<file path="src/rtl/prog_seq_pkg.sv">
// Shared types and width helpers for the program sequencer and its return stack.
package prog_seq_pkg;

    typedef enum logic [1:0] {
        RUN,
        HALTED,
        FAULT
    } seq_state_e;

    typedef enum logic [2:0] {
        OP_HALT,
        OP_RET,
        OP_CALL,
        OP_BR,
        OP_INC
    } seq_op_e;

    // SP counts 0..depth inclusive, so it needs one more code than the entry count.
    function automatic int sp_width(input int depth);
        return $clog2(depth + 1);
    endfunction

    function automatic int idx_width(input int depth);
        return (depth > 1) ? $clog2(depth) : 1;
    endfunction

    function automatic seq_op_e decode_op(input logic halt, input logic ret,
                                          input logic call, input logic br);
        if (halt)      return OP_HALT;
        else if (ret)  return OP_RET;
        else if (call) return OP_CALL;
        else if (br)   return OP_BR;
        else           return OP_INC;
    endfunction

endpackage

</file>
<file path="src/rtl/prog_seq_if.sv">
// Control/LUT-load request bus from Ctrl into the sequencer, plus its status outputs.
interface prog_seq_if #(
    parameter int PC_W   = 10,
    parameter int JPTR_W = 3
);
    logic              stall;
    logic [JPTR_W-1:0] jptr;
    logic              br;
    logic              br_taken;
    logic              call;
    logic              ret;
    logic              halt;
    logic              lut_we;
    logic [JPTR_W-1:0] lut_addr;
    logic [PC_W-1:0]   lut_data;
    logic [PC_W-1:0]   pc;
    logic              done;
    logic              stack_err;

    modport master (
        output stall, jptr, br, br_taken, call, ret, halt, lut_we, lut_addr, lut_data,
        input  pc, done, stack_err
    );

    modport slave (
        input  stall, jptr, br, br_taken, call, ret, halt, lut_we, lut_addr, lut_data,
        output pc, done, stack_err
    );
endinterface

</file>
<file path="src/rtl/seq_ret_stack.sv">
// Return-address stack with registered SP; overflow/underflow policy belongs to the caller.
module seq_ret_stack
    import prog_seq_pkg::*;
#(
    parameter int DEPTH = 4,
    parameter int W     = 10
) (
    input  logic         clk_i,
    input  logic         reset_i,
    input  logic         push_i,
    input  logic         pop_i,
    input  logic [W-1:0] data_i,
    output logic [W-1:0] top_o,
    output logic         full_o,
    output logic         empty_o
);
    localparam int SP_W  = sp_width(DEPTH);
    localparam int IDX_W = idx_width(DEPTH);

    logic [W-1:0]     mem_q [DEPTH];
    logic [SP_W-1:0]  sp_q, sp_d;
    logic [IDX_W-1:0] wr_idx, rd_idx;
    logic             do_push, do_pop;

    assign full_o  = (sp_q == SP_W'(DEPTH));
    assign empty_o = (sp_q == '0);
    assign do_push = push_i && !full_o;
    assign do_pop  = pop_i && !empty_o && !push_i;
    assign wr_idx  = IDX_W'(sp_q);
    assign rd_idx  = IDX_W'(sp_q - SP_W'(1));
    assign top_o   = mem_q[rd_idx];

    always_comb begin
        sp_d = sp_q;
        if (do_push)     sp_d = sp_q + SP_W'(1);
        else if (do_pop) sp_d = sp_q - SP_W'(1);
    end

    always_ff @(posedge clk_i) begin
        if (reset_i) sp_q <= '0;
        else         sp_q <= sp_d;
    end

    // NOTE: storage has no reset; entries above SP are never read, so clearing SP is enough.
    always_ff @(posedge clk_i) begin
        if (do_push) mem_q[wr_idx] <= data_i;
    end

endmodule

</file>
<file path="src/rtl/prog_sequencer.sv">
// Program sequencer: PC, runtime jump LUT, call/return stack, stall and halt/fault FSM.
// Define PROG_SEQ_REL_JUMP_EN for PC-relative LUT targets; default is absolute.
module prog_sequencer
    import prog_seq_pkg::*;
#(
    parameter int PC_W        = 10,
    parameter int JPTR_W      = 3,
    parameter int STACK_DEPTH = 4
) (
    input  logic      clk_i,
    input  logic      reset_i,
    prog_seq_if.slave bus
);
    localparam int LUT_N = 2 ** JPTR_W;

    seq_state_e      state_q, state_d;
    logic [PC_W-1:0] pc_q, pc_d;
    logic            done_q, done_d;
    logic            err_q, err_d;
    logic [PC_W-1:0] lut_q [LUT_N];
    logic [PC_W-1:0] lut_rd, target, pc_plus1;
    logic [PC_W-1:0] stk_top;
    logic            stk_full, stk_empty, push, pop;
    seq_op_e         op;

    assign pc_plus1 = pc_q + PC_W'(1);
    // Reading before the write lands gives the old entry on a same-cycle write.
    assign lut_rd   = lut_q[bus.jptr];

`ifdef PROG_SEQ_REL_JUMP_EN
    assign target = pc_q + lut_rd;
`else
    assign target = lut_rd;
`endif

    always_ff @(posedge clk_i) begin
        if (reset_i) begin
            for (int i = 0; i < LUT_N; i++) lut_q[i] <= '0;
        end else if (bus.lut_we) begin
            lut_q[bus.lut_addr] <= bus.lut_data;
        end
    end

    seq_ret_stack #(
        .DEPTH (STACK_DEPTH),
        .W     (PC_W)
    ) u_stack (
        .clk_i   (clk_i),
        .reset_i (reset_i),
        .push_i  (push),
        .pop_i   (pop),
        .data_i  (pc_plus1),
        .top_o   (stk_top),
        .full_o  (stk_full),
        .empty_o (stk_empty)
    );

    // NOTE: every always_comb output gets a default first so no path can infer a latch.
    always_comb begin
        state_d = state_q;
        pc_d    = pc_q;
        done_d  = done_q;
        err_d   = err_q;
        push    = 1'b0;
        pop     = 1'b0;
        op      = decode_op(bus.halt, bus.ret, bus.call, bus.br);

        if (state_q == RUN && !bus.stall) begin
            case (op)
                OP_HALT: begin
                    state_d = HALTED;
                    done_d  = 1'b1;
                end
                OP_RET: begin
                    if (stk_empty) begin
                        state_d = FAULT;
                        done_d  = 1'b1;
                        err_d   = 1'b1;
                    end else begin
                        pc_d = stk_top;
                        pop  = 1'b1;
                    end
                end
                OP_CALL: begin
                    if (stk_full) begin
                        state_d = FAULT;
                        done_d  = 1'b1;
                        err_d   = 1'b1;
                    end else begin
                        pc_d = target;
                        push = 1'b1;
                    end
                end
                OP_BR:   pc_d = bus.br_taken ? target : pc_plus1;
                default: pc_d = pc_plus1;
            endcase
        end
    end

    // NOTE: sequential state uses non-blocking assignment so all registers update together.
    always_ff @(posedge clk_i) begin
        if (reset_i) begin
            state_q <= RUN;
            pc_q    <= '0;
            done_q  <= 1'b0;
            err_q   <= 1'b0;
        end else begin
            state_q <= state_d;
            pc_q    <= pc_d;
            done_q  <= done_d;
            err_q   <= err_d;
        end
    end

    assign bus.pc        = pc_q;
    assign bus.done      = done_q;
    assign bus.stack_err = err_q;

endmodule

</file>
<file path="src/flat_wrapper.sv">
// flat-port wrapper written by rule: the top's interface ports become plain ports
module prog_sequencer_flat import prog_seq_pkg::*;
#(
    parameter int PC_W        = 10,
    parameter int JPTR_W      = 3,
    parameter int STACK_DEPTH = 4
)
  (clk_i, reset_i, bus_stall, bus_jptr, bus_br, bus_br_taken, bus_call, bus_ret, bus_halt, bus_lut_we, bus_lut_addr, bus_lut_data, bus_pc, bus_done, bus_stack_err);
  prog_seq_if #(.PC_W(PC_W), .JPTR_W(JPTR_W)) bus_i ();
  input  logic clk_i;
  input  logic reset_i;
  input wire logic [$bits(bus_i.stall)-1:0] bus_stall;
  input wire logic [$bits(bus_i.jptr)-1:0] bus_jptr;
  input wire logic [$bits(bus_i.br)-1:0] bus_br;
  input wire logic [$bits(bus_i.br_taken)-1:0] bus_br_taken;
  input wire logic [$bits(bus_i.call)-1:0] bus_call;
  input wire logic [$bits(bus_i.ret)-1:0] bus_ret;
  input wire logic [$bits(bus_i.halt)-1:0] bus_halt;
  input wire logic [$bits(bus_i.lut_we)-1:0] bus_lut_we;
  input wire logic [$bits(bus_i.lut_addr)-1:0] bus_lut_addr;
  input wire logic [$bits(bus_i.lut_data)-1:0] bus_lut_data;
  output wire logic [$bits(bus_i.pc)-1:0] bus_pc;
  output wire logic [$bits(bus_i.done)-1:0] bus_done;
  output wire logic [$bits(bus_i.stack_err)-1:0] bus_stack_err;
  assign bus_i.stall = bus_stall;
  assign bus_i.jptr = bus_jptr;
  assign bus_i.br = bus_br;
  assign bus_i.br_taken = bus_br_taken;
  assign bus_i.call = bus_call;
  assign bus_i.ret = bus_ret;
  assign bus_i.halt = bus_halt;
  assign bus_i.lut_we = bus_lut_we;
  assign bus_i.lut_addr = bus_lut_addr;
  assign bus_i.lut_data = bus_lut_data;
  assign bus_pc = bus_i.pc;
  assign bus_done = bus_i.done;
  assign bus_stack_err = bus_i.stack_err;
  prog_sequencer #(.PC_W(PC_W), .JPTR_W(JPTR_W), .STACK_DEPTH(STACK_DEPTH)) u_core (.clk_i(clk_i), .reset_i(reset_i), .bus(bus_i));
endmodule
</file>
<file path="config.mk">
export PLATFORM = ihp-sg13g2
export DESIGN_NAME = prog_sequencer_flat
export DESIGN_NICKNAME = d
export VERILOG_FILES = /design/src/rtl/prog_seq_pkg.sv /design/src/rtl/prog_seq_if.sv /design/src/rtl/seq_ret_stack.sv /design/src/rtl/prog_sequencer.sv /design/src/flat_wrapper.sv
export SDC_FILE = /design/constraint.sdc
export NUM_CORES = 1
export LEC_CHECK = 0
export BUFFER_PORTS_ARGS = -buffer_cell sg13g2_buf_1
export CORE_ASPECT_RATIO = 0.9
export CORE_UTILIZATION = 30
export CTS_CLUSTER_DIAMETER = 30
export DETAILED_ROUTE_END_ITERATION = 10
export PLACE_DENSITY = 0.53
export SLEW_MARGIN = 20
export SYNTH_ARGS = -nofsm -noshare
export SYNTH_HDL_FRONTEND = slang
export SYNTH_SLANG_ARGS = --single-unit
</file>
<file path="constraint.sdc">
create_clock -name clk_i -period 1.4 [get_ports clk_i]
set_clock_uncertainty 0.15 [all_clocks]
set_input_delay 0.28 -clock clk_i [delete_from_list [all_inputs] [get_ports clk_i]]
set_output_delay 0.28 -clock clk_i [all_outputs]
set_load 0.01 [all_outputs]
</file>
## Word-level counts from Yosys, hierarchy flattened

Memories as Yosys holds them, arrays and structs flattened.
Index checks and enable logic that the tools add are counted.

- Bits in registers: 17
- RAM bits: 120
- Input port bits: 25
- Output and inout bits: 12
- Word-level logic and storage cells: 70
- Memories: 2

Memory list:

| name | words | bits a word | rd ports | clocked after Yosys merged registers in | wr ports | line | RTL |
|---|---|---|---|---|---|---|---|
| u_core.lut_q | 8 | 10 | 1 | 0 | 8 | prog_sequencer.sv:20 | `logic [PC_W-1:0] lut_q [LUT_N];` |
| u_core.u_stack.mem_q | 4 | 10 | 1 | 0 | 1 | seq_ret_stack.sv:20 | `logic [W-1:0] mem_q [DEPTH];` |

- $add $sub $neg: 3
- Eq/ne operators: 8
- Mux-type cells: 33
- Bitwise operators: 1
- Reduce and logical (&&, ||, !) cells: 18

Operators with widths:

| kind | number |
|---|---|
| 10-bit 2-to-1 mux | 4 |
| 10-bit one-hot mux with 4 select lines | 1 |
| 3-bit 2-to-1 mux | 7 |
| 1-bit 2-to-1 mux | 16 |
| 4-bit AND reduction | 3 |
| 10-bit by 1-bit adder with 10-bit output (second input constant) | 1 |
| 10-bit OR reduction | 1 |
| 2-bit != test (second input constant) | 4 |
| 3-bit by 2-bit equality test with 1-bit output (second input constant) | 2 |
| 3-bit logical NOT | 2 |
| 2-bit one-hot mux with 3 select lines | 1 |
| 1-bit logical AND | 4 |
| 1-bit logical NOT | 4 |
| 2-bit 2-to-1 mux | 2 |
| 2-bit nonzero test | 2 |
| 3-bit by 1-bit adder with 3-bit output (second input constant) | 1 |
| 3-bit by 1-bit equality test with 1-bit output (second input constant) | 1 |
| 3-bit equality test (second input constant) | 1 |
| 1-bit one-hot mux with 3 select lines | 1 |
| 3-bit nonzero test | 1 |
| 3-bit by 1-bit subtractor with 3-bit output (second input constant) | 1 |
| 2-bit logical NOT | 1 |
| 1-bit one-hot mux with 2 select lines | 1 |
| 1-bit inverter | 1 |

## Longest topological paths before layout

Gate-level depths: netlist of the first run.

- Depth in word-level cells: 11
- Mapped depth: 8
- Gate-level depth less buffers: 5

## Cells and area by module

Synthesis of the first run repeated with hierarchy kept, for this count alone.

- Cells, all modules: 644
- Area total of the unflattened synthesis: 12898.6 um2

Modules (own cells, without submodules):

| module | times used | cells an instance | area each (um2) | seq. area each (um2) |
|---|---|---|---|---|
| prog_sequencer | 1 | 515 | 9211.7 | 4604.9 |
| seq_ret_stack | 1 | 129 | 3686.9 | 2106.5 |

## Worst setup path before layout of the first run

Ideal clock, no wire load.

- Path type: input -> register
- From: input bus_jptr[0]
- To: register u_core.pc_q[2], in the netlist u_core.bus.pc[2]
- Setup time: 125 ps
- Data arrival time: 1118 ps
- Required time: 1125 ps
- Setup slack: 6 ps
- Cell stages on the path: 6
- Path buffers: 2
- Path through: buf_2 > buf_4 > mux4_1 > mux2_1 > a221oi_1 > a21oi_1

- Cells in the longest elaborated chain, start to end: 3

Ends and longest elaborated chain:

| what | line | RTL |
|---|---|---|
| start, declared | flat_wrapper.sv:13 | `input wire logic [$bits(bus_i.jptr)-1:0] bus_jptr;` |
| memory 8 x 10 bit * | n/a |  |
| 10-bit 2-to-1 mux, on equally long branches | prog_sequencer.sv:94, prog_sequencer.sv:85 |  |
| 10-bit one-hot mux with 4 select lines * | prog_sequencer.sv:69 | `case (op)` |
| end signal, assigned | prog_sequencer.sv:109 | `pc_q <= pc_d;` |
| end, declared | prog_sequencer.sv:17 | `logic [PC_W-1:0] pc_q, pc_d;` |

Every way passes the cells marked *; elsewhere a longest branch is shown, timed or not. The select of a mux whose other input is x is not followed.
A chain may end at the register's enable or synchronous reset.

## Worst setup path after layout of the first run

- From: register u_core.pc_q[0], in the netlist u_core.bus.pc[0]
- To: register u_core.pc_q[9], in the netlist u_core.bus.pc[9]

- Cells in the longest elaborated chain, start to end: 3

Ends and longest elaborated chain:

| what | line | RTL |
|---|---|---|
| 10-bit by 1-bit adder with 10-bit output * | prog_sequencer.sv:26 | `assign pc_plus1 = pc_q + PC_W'(1);` |
| 10-bit 2-to-1 mux | prog_sequencer.sv:94 | `OP_BR: pc_d = bus.br_taken ? target : pc_plus1;` |
| 10-bit one-hot mux with 4 select lines * | prog_sequencer.sv:69 |  |

Every way passes the cells marked *; elsewhere a longest branch is shown, timed or not.

==> results of run 1 <==
## synth_stat cells
| cell type | number |
|---|---|
| a21o_1 | 1 |
| a21oi_1 | 29 |
| a21oi_2 | 1 |
| a221oi_1 | 9 |
| a22oi_1 | 1 |
| and2_1 | 2 |
| and4_1 | 3 |
| buf_1 | 38 |
| buf_16 | 2 |
| buf_2 | 12 |
| buf_4 | 9 |
| buf_8 | 7 |
| dfrbpq_1 | 137 |
| inv_1 | 19 |
| mux2_1 | 9 |
| mux4_1 | 28 |
| nand2_1 | 189 |
| nand2_2 | 20 |
| nand2b_1 | 10 |
| nand3_1 | 9 |
| nand3b_1 | 3 |
| nand4_1 | 6 |
| nor2_1 | 25 |
| nor2_2 | 2 |
| nor2b_1 | 4 |
| nor3_1 | 10 |
| nor4_1 | 1 |
| nor4_2 | 1 |
| o21ai_1 | 125 |
| or2_1 | 3 |
| or4_1 | 1 |
| tiehi | 1 |
| xnor2_1 | 11 |
| xor2_1 | 5 |
## stage by stage
stage               cell area [sq um]  instances  worst slack [ps]  power (uW)
finish                          16700       1022              96.1       11200
global route                    16700       1022             0.664       11500
CTS                             16700       1019              14.4       11200
detailed placement              15100        960             -88.1        6360
global placement                15100        958             -72.8        6360
floorplan                       13900        869              6.44        6120
## cell usage in the layout, fill, tap and decap left out, types with 2 or more instances in the layout
cell	n
a21oi_1	29
a221oi_1	9
and2_1	2
and4_1	3
buf_1	87
buf_16	16
buf_2	17
buf_4	16
buf_8	74
dfrbpq_1	137
dlygate4sd3_1	2
inv_1	28
mux2_1	9
mux4_1	28
nand2_1	189
nand2_2	20
nand2b_1	10
nand3_1	9
nand3b_1	3
nand4_1	6
nor2_1	25
nor2_2	2
nor2b_1	4
nor3_1	10
o21ai_1	125
or2_1	3
tiehi	137
xnor2_1	11
xor2_1	5
## kinds of logic after synthesis
kind of cell / after synthesis / share of synthesized area [%]
simple gates: 289 / 18.0
compound gates: 166 / 12.1
flops: 137 / 51.8
buf+inv: 87 / 6.75
mux: 37 / 9.50
xor+xnor: 16 / 1.79
other cells: 1 / 0.0560
## state kept, by name, summed over array words and instances (netlist names)
signal	count
u_core.lut_q	80
u_core.bus.pc	10
u_core.u_stack.mem_q	40
u_core.u_stack.sp_q	3
u_core.state_q	2
u_core.bus.done	1
u_core.bus.stack_err	1
## worst min-delay path: cells and delay by family
family / cells / cell delay, ps
compound gates: 1 / 40
simple gates: 1 / 60
buf+inv: 1 / 130
## where the power goes
| part | switching (uW) | internal [uW] |
|---|---|---|
| combinational | 339 | 329 |
| clock | 1450 | 3400 |
| sequential | 85.0 | 5570 |
## final cells by class
type | instances | share of cell area (%)
inverters | 19 | 0.618
tie cells | 137 | 5.94
clock inverters | 9 | 0.293
multi-input cells | 508 | 32.0
clock buffers | 49 | 8.99
repair buffers | 163 | 12.1
flip-flops and latches | 137 | 40.1
## worst max path at each step
stage	to	startpoint	slack, ps	cells past startpoint
5_1_grt	u_core.u_stack.mem_q[3][7]	u_core.state_q[1]	0.7	6
6_report	u_core.bus.pc[9]	u_core.bus.pc[0]	100	5
2_1_floorplan	u_core.bus.pc[2]	bus_jptr[0]	6	6
3_5_place_dp	u_core.lut_q[0][6]	reset_i	-90	8
4_1_cts	bus_pc[0]	u_core.bus.pc[0]	10	2
3_3_place_gp	u_core.bus.pc[2]	bus_jptr[0]	-70	6
## per-layer routing
metal   part of all wire [%]  vias up  track usage [%]
Metal1                     -     3079                -
Metal2                    52     2456             13.6
Metal4                   1.3        5                0
Metal3                    46       52             9.93
Metal5                  0.35        -                0
## what timing repair did
| action | CTS | global route |
|---|---|---|
| gates resized for setup | 1 | 1 |
| pin swaps | 0 | 2 |
| hold endpoints to repair | 4 | 1 |
| setup endpoints to repair | 1 | 5 |
| setup buffers | 0 | 2 |
| hold buffers | 1 | 1 |
==> results.json, run 1 <==
{
  "status": "finished, violations left",
  "violations": "fanout limit",
  "drv_fanout": 1,
  "taps": 0,
  "cts_tree": "built",
  "r2r_start": "u_core.bus.pc[0]",
  "io_buffers": 36,
  "synthCells": 733,
  "syn_area_sq_mm": 0.0130,
  "cts_max_path_buffers": 3,
  "diodes": 0,
  "ant_nets": 0,
  "num_io_pins": 37,
  "gp_congestion": 0.467,
  "dr_wl_metal3_microns": 11500,
  "totalNegativeSetupSlack_ps": 0,
  "grt_max_degree": 17,
  "num_vias": 5592,
  "overflow": 0,
  "critPathLaunchType": "register",
  "timing.final.crit_share_pct": 93.1,
  "r2r_slack_ps": 100,
  "cap_violations": 0,
  "num_rows": 51,
  "die_h_microns": 232,
  "hold_depth": 3,
  "htree_levels": 5,
  "layout-drive-gt1-share_pct": 14.4,
  "hp-start": "bus_lut_data[8]",
  "cp_top_family": "simple AND/OR/NAND/NOR gates",
  "via_per_inst": 5.47,
  "antenna_found_initial": 0,
  "max-slew-margin-rel_pct": 89.4,
  "metal4WireLength_microns": 317,
  "coreArea_sq_mm": 0.0421,
  "multi_input_area_sq_mm": 0.00536,
  "postRouteWirelength_microns": 25000,
  "hold_viol_final": 0,
  "r2r-end": "u_core.bus.pc[9]",
  "yosys_warnings": 1,
  "yosys-top-cells-area": "dfrbpq_1 (52%), nand2_1 (11%), o21ai_1 (8.8%)",
  "grt_pass1_vias": 5922,
  "hold_path_end": "u_core.lut_q[0][8]",
  "clk_latency_ps": 370,
  "ys_types": 34,
  "worstSetupPathType": "reg -> reg",
  "crit_fanout": 5,
  "worstSetupEndpointType": "register",
  "power_density_mw_per_mm2": 668,
  "worst_path_largest_cell_delay_ps": 260,
  "r2r_cells": 5,
  "rsz0062_at_grt": "false",
  "cts_num_sinks": 137,
  "drt_iter0_drc": 236,
  "cts_root_buf": "buf_8",
  "cp.required_ps": 1470,
  "syn-mean-instance-area_sq_um": 17.7,
  "crit_chain": "and4_1, nand3_1, xnor2_1, or2_1, a221oi_1",
  "ys_seq_elements": 137,
  "synth_top_area_share_pct": 51.8,
  "fin_nets": 1040,
  "fp.dieW_microns": 254,
  "final-seq-area_sq_mm": 0.00671,
  "cts_buffers": 49,
  "nFillCells": 2607,
  "cp.arrival_ps": 1380,
  "wl_metal2_microns": 13100,
  "start_util_pct": 30.8,
  "setup_viol_count_final": 0,
  "tightest_slew_ps": 265,
  "grt.total_usage_pct": 5.79,
  "clkTransAtPathRegs_ps": 20,
  "critPathSlowestCell": "and4_1",
  "final_max_slew_viol_count": 0,
  "holdWs_ps": 18.9,
  "drc": 0,
  "yosysSeqAreaShare_pct": 51.8,
  "hpwl_microns": 18900,
  "path_buf_inv": 0,
  "areaGrowthSynthToFinish_pct": 29.2,
  "final_util_pct": 39.8,
  "min_period_ps": 1300,
  "dieArea_sq_mm": 0.0590,
  "dr.pass1.iters": 4,
  "grt_pass1_wl_microns": 39200,
  "yosys.area.top_type": "dfrbpq_1",
  "leakage_uw": 1.69,
  "clock.fmax_ghz": 0.767,
  "ir_drop_uv": 9500,
  "wl_per_cell_microns": 24.5,
  "hold_path_class": "in -> reg"
}
No activity file was read; power rests on OpenSTA's default activity.
==> run 2: changes to the inputs <==
Settings changed: ABC_AREA set to 1, CORE_UTILIZATION 30 to 40, PLACE_DENSITY 0.53 to 0.66.
==> run 2 against run 1 <==
Net effect:
- critical endpoint unchanged
- the flow still finishes with violations (fanout limit)
- largest cell class unchanged
- maximum frequency shrank 5.6%
- critical path type unchanged
- largest power group unchanged
- register-to-register slack worse by 80 ps
- final area shrank 4.2%
- clock-buffer cell count unchanged
==> results.json, run 2 <==
{
  "cts_tree": "built",
  "clkTransAtPathRegs_ps": 30,
  "mostFrequentLayoutCells": "o21ai_1 (139), tiehi (137), dfrbpq_1 (134)",
  "hpwl_microns": 19100,
  "io_buffers": 36,
  "coreArea_sq_mm": 0.0299,
  "gp_congestion": 0.473,
  "hold_viol_final": 0,
  "setup_viol_count_final": 0,
  "num_vias": 5885,
  "diodes": 0,
  "cp.arrival_ps": 1480,
  "worstSetupPathType": "reg -> reg",
  "grt_pass1_wl_microns": 39900,
  "metal4WireLength_microns": 615,
  "ys_types": 33,
  "cts_root_buf": "buf_8",
  "die_h_microns": 201,
  "ys_seq_elements": 137,
  "syn-mean-instance-area_sq_um": 16.1,
  "wl_metal2_microns": 12400,
  "postRouteWirelength_microns": 25100,
  "start_util_pct": 41.0,
  "drv_fanout": 1,
  "status": "finished, violations left",
  "syn_area_sq_mm": 0.0123,
  "yosys.cell_count.top_type": "o21ai_1",
  "taps": 0,
  "synthTopCellsByCount": "o21ai_1 (139), dfrbpq_1 (137), nand2_1 (121)",
  "cts_buffers": 49,
  "hold_buffers": 0,
  "top_layer": "Metal4",
  "critPathSlowestCell": "dfrbpq_2",
  "grt_pass1_vias": 6181,
  "drc": 0,
  "wl_per_cell_microns": 23.0,
  "drt_iter0_drc": 276,
  "violations": "fanout limit",
  "dp_worst_setup_slack_ps": -110,
  "worst_path_largest_cell_delay_ps": 190,
  "clock.fmax_ghz": 0.724,
  "cts_num_sinks": 137,
  "yosys_warnings": 1,
  "num_io_pins": 37,
  "cts_max_path_buffers": 3,
  "dr_wl_metal3_microns": 12100,
  "critical-path-top-cell-by-count": "nand2_2",
  "power_density_mw_per_mm2": 695,
  "worstSetupEndpointType": "register",
  "min_period_ps": 1380,
  "antenna_found_initial": 0,
  "areaGrowthSynthToFinish_pct": 30.8,
  "num_rows": 43,
  "ir_drop_uv": 12500,
  "grt.total_usage_pct": 7.88,
  "final_max_slew_viol_count": 0,
  "totalNegativeSetupSlack_ps": 0,
  "fin_nets": 1106,
  "htree_levels": 5,
  "crit_chain": "nand2_2, nor3_2, nand3_1, nor3_2, buf_2, nand2_2, nand2_2, nand3_1, a21oi_1",
  "synthCells": 760,
  "fp.dieW_microns": 220,
  "final_common_cell": "o21ai_1",
  "tightest_slew_ps": 299,
  "regMostFlops": "u_core.lut_q",
  "crit_fanout": 3,
  "final_area_sq_mm": 0.0160,
  "nFillCells": 1699,
  "synthFlopType": "dfrbpq_1",
  "largest_register_ffs": 80,
  "yosysSeqAreaShare_pct": 54.8,
  "grt_max_degree": 17,
  "placedInstanceArea_sq_mm": 0.0144,
  "yosys-top-cells-area": "dfrbpq_1 (55%), o21ai_1 (10%), nand2_1 (7.2%)",
  "overflow": 0,
  "hold_path_class": "in -> reg",
  "critPathLaunchType": "register",
  "dieArea_sq_mm": 0.0441,
  "worst_slack_ps": 19.3,
  "clk_latency_ps": 380,
  "rsz0062_at_grt": "true",
  "synth_top_area_share_pct": 54.8,
  "via_per_inst": 5.41,
  "ant_nets": 0,
  "yosys.area.top_type": "dfrbpq_1",
  "cp.required_ps": 1490,
  "timing.final.crit_share_pct": 98.6,
  "dr.pass1.iters": 4,
  "layout-drive-gt1-share_pct": 11.9,
  "leakage_uw": 0.957,
  "max-slew-margin-rel_pct": 88.1,
  "cap_violations": 0
}
-- run 2: logic make-up (layout without fill, tap and decap cells) --
| kind of cell | Yosys count | count (layout) | share of synthesized area [%] |
|---|---|---|---|
| mux | 22 | 22 | 3.26 |
| buf+inv | 95 | 287 | 5.92 |
| flops | 137 | 137 | 54.8 |
| xor+xnor | 5 | 5 | 0.592 |
| compound gates | 236 | 236 | 17.9 |
| simple gates | 264 | 264 | 17.5 |
| other cells | 1 | 137 | 0.0592 |
-- run 2: layer usage --
metal	global-route usage [%]	up-vias
Metal1	-	3183
Metal3	13.7	101
Metal4	0.0713	0
Metal2	18.2	2601
Metal5	0	-
-- run 2: area by class of cell --
cell class / instances / area (sq um) / area share [%]
sequential: 137 / 6720 / 41.9
tie: 137 / 994 / 6.20
timing repair buffer: 168 / 1570 / 9.80
multi-input combinational: 527 / 4850 / 30.2
clock inverter: 9 / 49.0 / 0.306
clock buffer: 49 / 1500 / 9.38
inverter: 61 / 350 / 2.18
-- run 2: where the power goes --
| group | switching [uW] | internal [uW] | total [uW] |
|---|---|---|---|
| Clock | 1440 | 3400 | 4840 |
| Combinational | 399 | 252 | 651 |
| Sequential | 74.9 | 5580 | 5650 |
-- run 2: worst paths after layout --
check / start / to / slack (ps) / depth (start not counted)
setup / recovery: u_core.bus.pc[0] / u_core.bus.pc[9] / 20 / 9
hold / removal: bus_stall / u_core.state_q[0] / 70 / 6
setup reg to reg: u_core.bus.pc[0] / u_core.bus.pc[9] / 20 / 9
hold reg to reg: u_core.lut_q[4][1] / u_core.lut_q[4][1] / 130 / 2
-- run 2: stage by stage --
step | cells | util (%) | power (uW) | hold slack, ps
detailed placement | 1024 | 48.1 | 6330 | 129
finish | 1088 | 53.7 | 11100 | 67.3
CTS | 1082 | 53.3 | 11200 | 59.5
floorplan | 896 | - | 6070 | 116
global route | 1088 | 53.7 | 11500 | 27.2
global placement | 1024 | 48.1 | 6320 | 126
-- run 2: what timing repair did --
action                                  in CTS  in global routing
endpoints found under the setup margin       0                 24
setup buffers                                0                  6
hold endpoints to repair                     0                  0
resized for setup                            0                 16
-- run 2: worst max-delay path, delay by kind of cell, from the launching register on --
| family | cells | cell delay [ps] |
|---|---|---|
| and+or+nand+nor | 7 | 690 |
| DFF | 1 | 190 |
| buffers and inverters | 1 | 120 |
| AOI/OAI and AO/OA | 1 | 100 |
==> run 3: changes to the inputs <==
Settings changed: SETUP_SLACK_MARGIN set to 0.15.
==> run 3 against run 2 <==
Net effect:
- the flow still finishes with violations (fanout limit)
- maximum frequency grew 4.9%
- combinational power is 14% higher
- clock-buffer cell count stayed put
- critical path type unchanged
- critical endpoint is now u_core.bus.pc[6]
- largest cell class unchanged
==> results.json, run 3 (synthesis results as in run 2) <==
{
  "worstSetupPathType": "reg -> reg",
  "cts_root_buf": "buf_8",
  "die_h_microns": 201,
  "worst_slack_ps": 84.1,
  "timing.final.crit_share_pct": 94.0,
  "totalNegativeSetupSlack_ps": 0,
  "final_common_cell": "o21ai_1",
  "grt.total_usage_pct": 7.72,
  "cp.arrival_ps": 1410,
  "num_io_pins": 37,
  "nFillCells": 1661,
  "fin_nets": 1124,
  "max-slew-margin-rel_pct": 91.2,
  "rsz0062_at_grt": "true",
  "cts_max_path_buffers": 3,
  "holdWs_ps": 77.2,
  "hpwl_microns": 18700,
  "clk_latency_ps": 370,
  "violations": "fanout limit",
  "taps": 0,
  "multi_input_area_sq_mm": 0.00504,
  "final_util_pct": 55.3,
  "final-seq-area_sq_mm": 0.00672,
  "clkTransAtPathRegs_ps": 30,
  "mostFrequentLayoutCells": "o21ai_1 (139), tiehi (137), dfrbpq_1 (131)",
  "layout-drive-gt1-share_pct": 17.6,
  "grt_pass1_vias": 6305,
  "setup_viol_count_final": 0,
  "start_util_pct": 41.0,
  "crit_fanout": 3,
  "min_period_ps": 1320,
  "drt_iter0_drc": 306,
  "drc": 0,
  "overflow": 0,
  "leakage_uw": 0.938,
  "coreArea_sq_mm": 0.0299,
  "via_per_inst": 5.43,
  "wl_per_cell_microns": 22.9,
  "hold_viol_final": 0,
  "ant_nets": 0,
  "cts_num_sinks": 137,
  "num_vias": 6004,
  "postRouteWirelength_microns": 25300,
  "hold_path_class": "in -> reg",
  "diodes": 0,
  "cap_violations": 0,
  "largest_register_ffs": 80,
  "dr.pass1.iters": 4,
  "grt_max_degree": 17,
  "critPathLaunchType": "register",
  "power_density_mw_per_mm2": 680,
  "cts_tree": "built",
  "htree_levels": 5,
  "final_max_slew_viol_count": 0,
  "grt_pass1_wl_microns": 39600,
  "gp_congestion": 0.481,
  "clock.fmax_ghz": 0.760,
  "cts_buffers": 49,
  "fp.dieW_microns": 220,
  "dp_worst_setup_slack_ps": -53.3,
  "drv_fanout": 1,
  "io_buffers": 36,
  "areaGrowthSynthToFinish_pct": 34.9,
  "worstSetupEndpointType": "register",
  "finalNonFillerCells": 1106,
  "status": "finished, violations left",
  "regMostFlops": "u_core.lut_q",
  "ir_drop_uv": 28400,
  "antenna_found_initial": 0,
  "tightest_slew_ps": 220,
  "dp_cells": 1018,
  "cp.required_ps": 1490,
  "dieArea_sq_mm": 0.0441,
  "num_rows": 43
}
[run 3: what timing repair did]
action | in CTS | in global routing
pin swaps | 15 | 22
endpoints found under the hold margin | 0 | 0
hold buffers | 0 | 0
setup buffers | 13 | 17
resized for setup | 22 | 64
endpoints found under the setup margin | 59 | 61
[run 3: final cells by class]
type / instances / area share [%]
Multi-Input combinational cell: 527 / 30.5
Clock inverter: 9 / 0.296
Clock buffer: 49 / 9.10
Tie cell: 137 / 6.02
Inverter: 61 / 2.26
Timing Repair Buffer: 186 / 11.2
Sequential cell: 137 / 40.7
[run 3: per-stage QoR]
step | power, uW | instance area (sq um)
finish | 11200 | 16500
global route | 11600 | 16500
CTS | 11200 | 16100
detailed placement | 6320 | 14300
global placement | 6310 | 14300
floorplan | 6090 | 13300
[run 3: path summary, 6_finish.rpt]
kind | start | end | slack, ps | depth (start not counted)
setup / recovery | u_core.bus.pc[2] | u_core.bus.pc[6] | 80 | 10
hold reg to reg | u_core.lut_q[7][9] | u_core.lut_q[7][9] | 140 | 2
setup reg to reg | u_core.bus.pc[2] | u_core.bus.pc[6] | 80 | 10
hold / removal | bus_stall | u_core.state_q[1] | 80 | 6
[run 3: metal layers]
metal   share of wire [%]  wire (microns)  track usage, %  vias to the layer above
Metal5              0.016               4               0                        -
Metal4                1.4             349               0                        2
Metal3                 46           11700            13.4                       88
Metal2                 53           13300            18.0                     2693
Metal1                  -               -               -                     3221
[run 3: critical path, stage by stage (launching register included)]
cell	delay, ps
dfrbpq_1	190
inv_1	50
nor3_2	130
buf_1	100
buf_2	80
nand4_1	130
buf_1	110
nand2_2	50
nor2b_1	50
nor3_2	90
a21oi_1	70
[run 3: power breakdown]
part | switching, uW | total, uW | internal, uW
Sequential | 81.8 | 5660 | 5580
Clock | 1440 | 4840 | 3400
Combinational | 435 | 741 | 306
